--- src/rtl/i2c_shift_unit.sv ---
// i2c_shift_unit
// Serial data unit for the I2C master. Shifts a DATA_W-bit word out on SDA
// (transmit) or in from SDA (receive), then services the 9th-clock
// acknowledge slot and reports completion with a one-cycle done pulse.
//
// Parameters
//   DATA_W     word width in bits (>= 2)
//   MSB_FIRST  1 = MSB shifted first (I2C standard), 0 = LSB first
//
// Ports
//   clk_i        system clock, rising edge
//   reset_i      synchronous active-high reset
//   start_i      one-cycle transfer request, honoured only in IDLE
//   mode_i       0 = transmit, 1 = receive (sampled with start_i)
//   data_i       transmit word (sampled with start_i)
//   send_nack_i  receive: 1 = NACK in ACK slot, 0 = ACK (sampled with start_i)
//   scl_rise_i   SCL rising-edge strobe (sample point)
//   scl_fall_i   SCL falling-edge strobe (change point)
//   sda_in_i     synchronised SDA level
//   sda_out_o    SDA drive value, meaningful while sda_oe_o = 1
//   sda_oe_o     1 = drive SDA, 0 = release
//   rx_data_o    last completed received word
//   ack_rcvd_o   transmit: SDA level sampled in ACK slot (0 = ACK)
//   busy_o       transfer in progress
//   done_o       one-cycle pulse after the ACK slot
//   state_o      debug view of the FSM state (0 IDLE, 1 DATA, 2 ACK, 3 DONE)
//   bit_cnt_o    debug view of the bit counter
//
// Handshake: start_i is a single-cycle request; it is consumed only when
// busy_o = 0 and done_o = 0 (IDLE). Completion is the done_o pulse, which
// coincides with busy_o falling.
//
// Every output is a register loaded from the next-state values, so no input
// reaches an output combinationally.
module i2c_shift_unit #(
    parameter int   DATA_W    = 8,
    parameter bit   MSB_FIRST = 1'b1,
    localparam int  CNT_W     = $clog2(DATA_W)
) (
    input  logic              clk_i,
    input  logic              reset_i,
    input  logic              start_i,
    input  logic              mode_i,
    input  logic [DATA_W-1:0] data_i,
    input  logic              send_nack_i,
    input  logic              scl_rise_i,
    input  logic              scl_fall_i,
    input  logic              sda_in_i,
    output logic              sda_out_o,
    output logic              sda_oe_o,
    output logic [DATA_W-1:0] rx_data_o,
    output logic              ack_rcvd_o,
    output logic              busy_o,
    output logic              done_o,
    output logic [1:0]        state_o,
    output logic [CNT_W-1:0]  bit_cnt_o
);

    typedef enum logic [1:0] {
        S_IDLE = 2'd0,
        S_DATA = 2'd1,
        S_ACK  = 2'd2,
        S_DONE = 2'd3
    } state_t;

    localparam logic [CNT_W-1:0] LAST_BIT = CNT_W'(DATA_W - 1);

    state_t              state_q, state_d;
    logic [DATA_W-1:0]   shreg_q, shreg_d;
    logic [CNT_W-1:0]    cnt_q, cnt_d;
    logic                mode_q, mode_d;
    logic                nack_q, nack_d;
    logic [DATA_W-1:0]   rx_data_q, rx_data_d;
    logic                ack_q, ack_d;
    logic                sda_out_q, sda_out_d;
    logic                sda_oe_q, sda_oe_d;
    logic                busy_q, busy_d;
    logic                done_q, done_d;
    logic                strobe_clash;
    logic                tx_bit_d;

    // Both strobes in one cycle cannot happen on a real bus; treat the cycle
    // as a no-op so a glitching controller cannot corrupt the word.
    assign strobe_clash = scl_rise_i & scl_fall_i;

    always_comb begin
        state_d   = state_q;
        shreg_d   = shreg_q;
        cnt_d     = cnt_q;
        mode_d    = mode_q;
        nack_d    = nack_q;
        rx_data_d = rx_data_q;
        ack_d     = ack_q;

        case (state_q)
            S_IDLE: begin
                if (start_i) begin
                    state_d = S_DATA;
                    shreg_d = mode_i ? '0 : data_i;
                    mode_d  = mode_i;
                    nack_d  = send_nack_i;
                    cnt_d   = '0;
                end
            end
            S_DATA: begin
                if (!strobe_clash) begin
                    if (!mode_q) begin
                        if (scl_fall_i) begin
                            if (cnt_q == LAST_BIT) begin
                                state_d = S_ACK;
                                cnt_d   = '0;
                            end else begin
                                cnt_d = cnt_q + CNT_W'(1);
                                if (MSB_FIRST) shreg_d = {shreg_q[DATA_W-2:0], 1'b0};
                                else           shreg_d = {1'b0, shreg_q[DATA_W-1:1]};
                            end
                        end
                    end else begin
                        if (scl_rise_i) begin
                            if (MSB_FIRST) shreg_d = {shreg_q[DATA_W-2:0], sda_in_i};
                            else           shreg_d = {sda_in_i, shreg_q[DATA_W-1:1]};
                        end
                        if (scl_fall_i) begin
                            if (cnt_q == LAST_BIT) begin
                                state_d   = S_ACK;
                                cnt_d     = '0;
                                rx_data_d = shreg_q;
                            end else begin
                                cnt_d = cnt_q + CNT_W'(1);
                            end
                        end
                    end
                end
            end
            S_ACK: begin
                if (!strobe_clash) begin
                    if (!mode_q && scl_rise_i) ack_d = sda_in_i;
                    if (scl_fall_i) state_d = S_DONE;
                end
            end
            default: state_d = S_IDLE;  // S_DONE: start is ignored here
        endcase

        // Output registers are loaded from the next state so they line up
        // with it in the following cycle.
        tx_bit_d  = MSB_FIRST ? shreg_d[DATA_W-1] : shreg_d[0];
        sda_oe_d  = ((state_d == S_DATA) && !mode_d) || ((state_d == S_ACK) && mode_d);
        sda_out_d = 1'b1;
        if ((state_d == S_DATA) && !mode_d) sda_out_d = tx_bit_d;
        if ((state_d == S_ACK) && mode_d)   sda_out_d = nack_d;
        busy_d    = (state_d == S_DATA) || (state_d == S_ACK);
        done_d    = (state_d == S_DONE);
    end

    always_ff @(posedge clk_i) begin
        if (reset_i) begin
            state_q   <= S_IDLE;
            shreg_q   <= '0;
            cnt_q     <= '0;
            mode_q    <= 1'b0;
            nack_q    <= 1'b0;
            rx_data_q <= '0;
            ack_q     <= 1'b0;
            sda_out_q <= 1'b1;
            sda_oe_q  <= 1'b0;
            busy_q    <= 1'b0;
            done_q    <= 1'b0;
        end else begin
            state_q   <= state_d;
            shreg_q   <= shreg_d;
            cnt_q     <= cnt_d;
            mode_q    <= mode_d;
            nack_q    <= nack_d;
            rx_data_q <= rx_data_d;
            ack_q     <= ack_d;
            sda_out_q <= sda_out_d;
            sda_oe_q  <= sda_oe_d;
            busy_q    <= busy_d;
            done_q    <= done_d;
        end
    end

    assign sda_out_o  = sda_out_q;
    assign sda_oe_o   = sda_oe_q;
    assign rx_data_o  = rx_data_q;
    assign ack_rcvd_o = ack_q;
    assign busy_o     = busy_q;
    assign done_o     = done_q;
    assign state_o    = state_q;
    assign bit_cnt_o  = cnt_q;

endmodule

--- config.mk ---
export PLATFORM = asap7
export DESIGN_NAME = i2c_shift_unit
export DESIGN_NICKNAME = d
export VERILOG_FILES = /design/src/rtl/i2c_shift_unit.sv
export SDC_FILE = /design/constraint.sdc
export NUM_CORES = 1
export LEC_CHECK = 0
export BUFFER_PORTS_ARGS = -buffer_cell BUFx2_ASAP7_75t_R
export CELL_PAD_IN_SITES_DETAIL_PLACEMENT = 2
export CELL_PAD_IN_SITES_GLOBAL_PLACEMENT = 2
export CORE_MARGIN = 1.2
export CORE_UTILIZATION = 31
export CORNER = BC
export DETAILED_ROUTE_END_ITERATION = 10
export PLACE_DENSITY = 0.87
export RECOVER_POWER = 50
export REMOVE_ABC_BUFFERS = 1
export SLEW_MARGIN = 15
export SYNTH_ARGS = -nofsm -noshare
export SYNTH_HDL_FRONTEND = slang
export SYNTH_SLANG_ARGS = --single-unit
--- constraint.sdc ---
# times in ps, capacitances in fF
create_clock -name clk_i -period 180 [get_ports clk_i]
set_input_delay 0 -clock clk_i [delete_from_list [all_inputs] [get_ports clk_i]]
set_output_delay 0 -clock clk_i [all_outputs]
set_load 0.5 [all_outputs]
==> results.sh <==
export IMPL_status="completed"
export IMPL_least_margin_pin_slew_ps=49.5
export IMPL_layout_cells_most_common_list="BUFx2_ASAP7_75t_R, INVx1_ASAP7_75t_R, DFFHQNx1_ASAP7_75t_R"
export IMPL_timing_clock_skew_ps=4.79
export IMPL_synth_sequential_area_ratio=0.394
export IMPL_final_hold_violation_count=0
export IMPL_endpoint_kind_of_the_worst_setup_timing_path="flip-flop"
export IMPL_num_fill_cells=433
export IMPL_maxSlewHeadroom=0.845
export IMPL_vdd_drop_max_v=0.00391
export IMPL_routabilityCongestion=0.507
export IMPL_fin_crit_sh=0.988
export IMPL_fin_crit_ps=178
export IMPL_antenna_diode_count=0
export IMPL_cts_buffer_depth=2
export IMPL_post_synth_main_area_contributors="DFFHQNx1_ASAP7_75t_R, OA211x2_ASAP7_75t_R, NAND2x1_ASAP7_75t_R, INVx1_ASAP7_75t_R, OA21x2_ASAP7_75t_R"
export IMPL_hold_path_class="input pin to flip-flop"
export IMPL_first_global_vias=1749
export IMPL_dpl_worst_slack_ps=0.647
export IMPL_numPortBuffers=33
export IMPL_area_growth_syn_to_layout_pct=33.0
export IMPL_final_net_count=251
export IMPL_crit_path_cell_trace="OR3x1, OR3x2, OR3x1, BUFx6f, NAND2x1, OA211x2"
export IMPL_timing_critical_path_slowest_cell_delay_ps=44
export IMPL_m4_length_um=32
export IMPL_final_setup_worst_slack_ps=2.20
export IMPL_pin_count_of_the_biggest_net_entering_global_routing=17
export IMPL_initial_core_util=0.327
export IMPL_route_antenna_remaining_nets=0
export IMPL_htreeDepth=1
export IMPL_library_cell_contributing_the_largest_single_delay_on_the_critical_path="DFFHQNx1_ASAP7_75t_R"
export IMPL_crit_arrival_ps=210
export IMPL_cap_viol_max_count=0
export IMPL_die_h_um=10.6
export IMPL_clock_sinks=28
export IMPL_yosys_register_bits=28
export IMPL_m3_wirelength_um=257
export IMPL_grt_total_usage=0.0561
export IMPL_num_io_pins=34
export IMPL_final_core_utilization=0.435
export IMPL_syn_area_per_cell_um2=0.124
export IMPL_yosys_area_top_type_share=0.394
export IMPL_grt_ovfl_total=0
export IMPL_crit_path_max_fanout=10
export IMPL_tritoncts_clock_tree="done"
export IMPL_detail_route_first_pass_iterations=2
export IMPL_yosysWarningCount=1
export IMPL_detailroute_via_count=1737
export IMPL_final_instance_count_excl_fill=292
export IMPL_grt_setup_unrepaired="yes"
export IMPL_placedInstanceArea_um2=25.4
export IMPL_syn_inst=167
export IMPL_fmax_ghz=5.62
export IMPL_std_cell_rows=29
export IMPL_cts_reportedPaths_clkPinSlew_ps=39
export IMPL_cpMostUsedCell="OR3x1_ASAP7_75t_R"
export IMPL_synth_top_cell_by_area="DFFHQNx1_ASAP7_75t_R"
export IMPL_dp_final_hpwl_um=370
export IMPL_core_area_um2=63.4
export IMPL_post_synth_design_cell_area_um2=20.7
export IMPL_drtIter0Drc=15
export IMPL_worst_hold_slack_ps=1.86
export IMPL_detail_routed_via_count_per_cell=5.95
export IMPL_clock_latency_ps=41
export IMPL_design_area_um2=27.6
export IMPL_report_final_setup_viol=0
export IMPL_tritoncts_num_buffers=3
export IMPL_power_density_cell_area_nw_per_um2=17200
export IMPL_leakage_nw=18.0
export IMPL_power_total_mw=0.475
export IMPL_final_max_slew_violation_count=0
export IMPL_synth_distinct_cells=30
export IMPL_final_common_cell="BUFx2_ASAP7_75t_R"
export IMPL_wirelength_um=516
export IMPL_worst_ep_required_time_ps=212
export IMPL_cts_root_buf="BUFx2_ASAP7_75t_R"
export IMPL_die_width_um=10.6
export IMPL_grt_pass1_wl_um=801
export IMPL_worst_setup_path_type="flip-flop to flip-flop"
export IMPL_die_area_um2=112
export IMPL_routedLengthm2_um=211
export IMPL_setup_worst_path_start_class="flip-flop"
export IMPL_final_layout_size_suffix_gt1_frac=0.509
export IMPL_numPlacedInstances=263
export IMPL_routedWlPerCell_um=1.77
export IMPL_sum_of_negative_setup_slack_ps=0
export IMPL_drc=0
## per-layer routing
| layer | share of wire | GRT usage |
|---|---|---|
| M2 | 0.41 | 0.116 |
| M3 | 0.50 | 0.119 |
| M4 | 0.062 | 0.0196 |
| M5 | 0.029 | 0.0147 |
| M6 | 0 | 0 |
| M7 | 0 | 0 |
## cell type report
cell class                 count  area (µm²)  share of cell area
timing repair buffer          70        5.50               0.199
sequential                    28        8.18               0.296
clock buffer                   3       0.219             0.00792
multi-input combinational    101        10.5               0.381
clock inverter                 1      0.0729             0.00264
inverter                      31        1.43              0.0518
tap                           58        1.69              0.0613
## worst paths after layout
path	endpoint	depth (start not counted)	start	slack, ps
setup reg to reg	rx_data_o[5]	6	bit_cnt_o[0]	2
hold / removal	ack_rcvd_o	4	sda_in_i	2
hold reg to reg	rx_data_o[2]	2	rx_data_o[2]	53
setup / recovery	rx_data_o[5]	6	bit_cnt_o[0]	2
## cells by family after synthesis
group | count (synthesis) | share of synthesized area
AND/OR/NAND/NOR | 53 | 0.242
AO/OA/AOI/OAI | 47 | 0.258
buffers and inverters | 39 | 0.106
flip-flops | 28 | 0.394
## sequential cells by signal, indices dropped and copies added (netlist names)
| register | count |
|---|---|
| busy_o | 1 |
| sda_out_o | 1 |
| state_o | 2 |
| done_o | 1 |
| sda_oe_o | 1 |
| rx_data_o | 8 |
| ack_rcvd_o | 1 |
| nack_q | 1 |
| mode_q | 1 |
| bit_cnt_o | 3 |
| shreg_q | 8 |
## cell usage after synthesis
| master | instances |
|---|---|
| AND4x1_ASAP7_75t_R | 2 |
| OR3x2_ASAP7_75t_R | 1 |
| INVx6_ASAP7_75t_R | 1 |
| OA31x2_ASAP7_75t_R | 1 |
| NAND2x1_ASAP7_75t_R | 17 |
| OA22x2_ASAP7_75t_R | 1 |
| AO33x2_ASAP7_75t_R | 1 |
| NAND2x2_ASAP7_75t_R | 1 |
| AO32x1_ASAP7_75t_R | 7 |
| AND2x2_ASAP7_75t_R | 8 |
| AND5x1_ASAP7_75t_R | 1 |
| DFFHQNx1_ASAP7_75t_R | 28 |
| OAI21x1_ASAP7_75t_R | 2 |
| OR4x1_ASAP7_75t_R | 3 |
| AO22x2_ASAP7_75t_R | 1 |
| OR3x1_ASAP7_75t_R | 3 |
| NOR2x1_ASAP7_75t_R | 6 |
| OA21x2_ASAP7_75t_R | 12 |
| BUFx6f_ASAP7_75t_R | 1 |
| AND3x1_ASAP7_75t_R | 7 |
| NAND3x1_ASAP7_75t_R | 1 |
| BUFx3_ASAP7_75t_R | 2 |
| BUFx2_ASAP7_75t_R | 3 |
| OR2x2_ASAP7_75t_R | 1 |
| OA211x2_ASAP7_75t_R | 15 |
| INVx1_ASAP7_75t_R | 30 |
| AOI21x1_ASAP7_75t_R | 2 |
| AO21x1_ASAP7_75t_R | 5 |
| NOR3x1_ASAP7_75t_R | 2 |
| BUFx4f_ASAP7_75t_R | 2 |
## critical path, delay by kind of cell, from the launching register on
| family | cells | cell delay (ps) |
|---|---|---|
| buffers and inverters | 1 | 17 |
| AOI/OAI and AO/OA | 1 | 20 |
| DFF | 1 | 44 |
| and+or+nand+nor | 4 | 85 |
## where the power goes
part / switching [mW] / total [mW] / internal (mW)
logic: 0.0566 / 0.113 / 0.0564
registers: 0.00701 / 0.256 / 0.249
clock network: 0.0789 / 0.106 / 0.0266
## timing repair
action,4_1_cts,5_1_grt
hold buffers,19,3
setup endpoints to repair,0,9
resized for setup,0,2
setup buffers,0,2
hold endpoints to repair,18,3
Note: power is estimated with default switching activity, not from simulation.
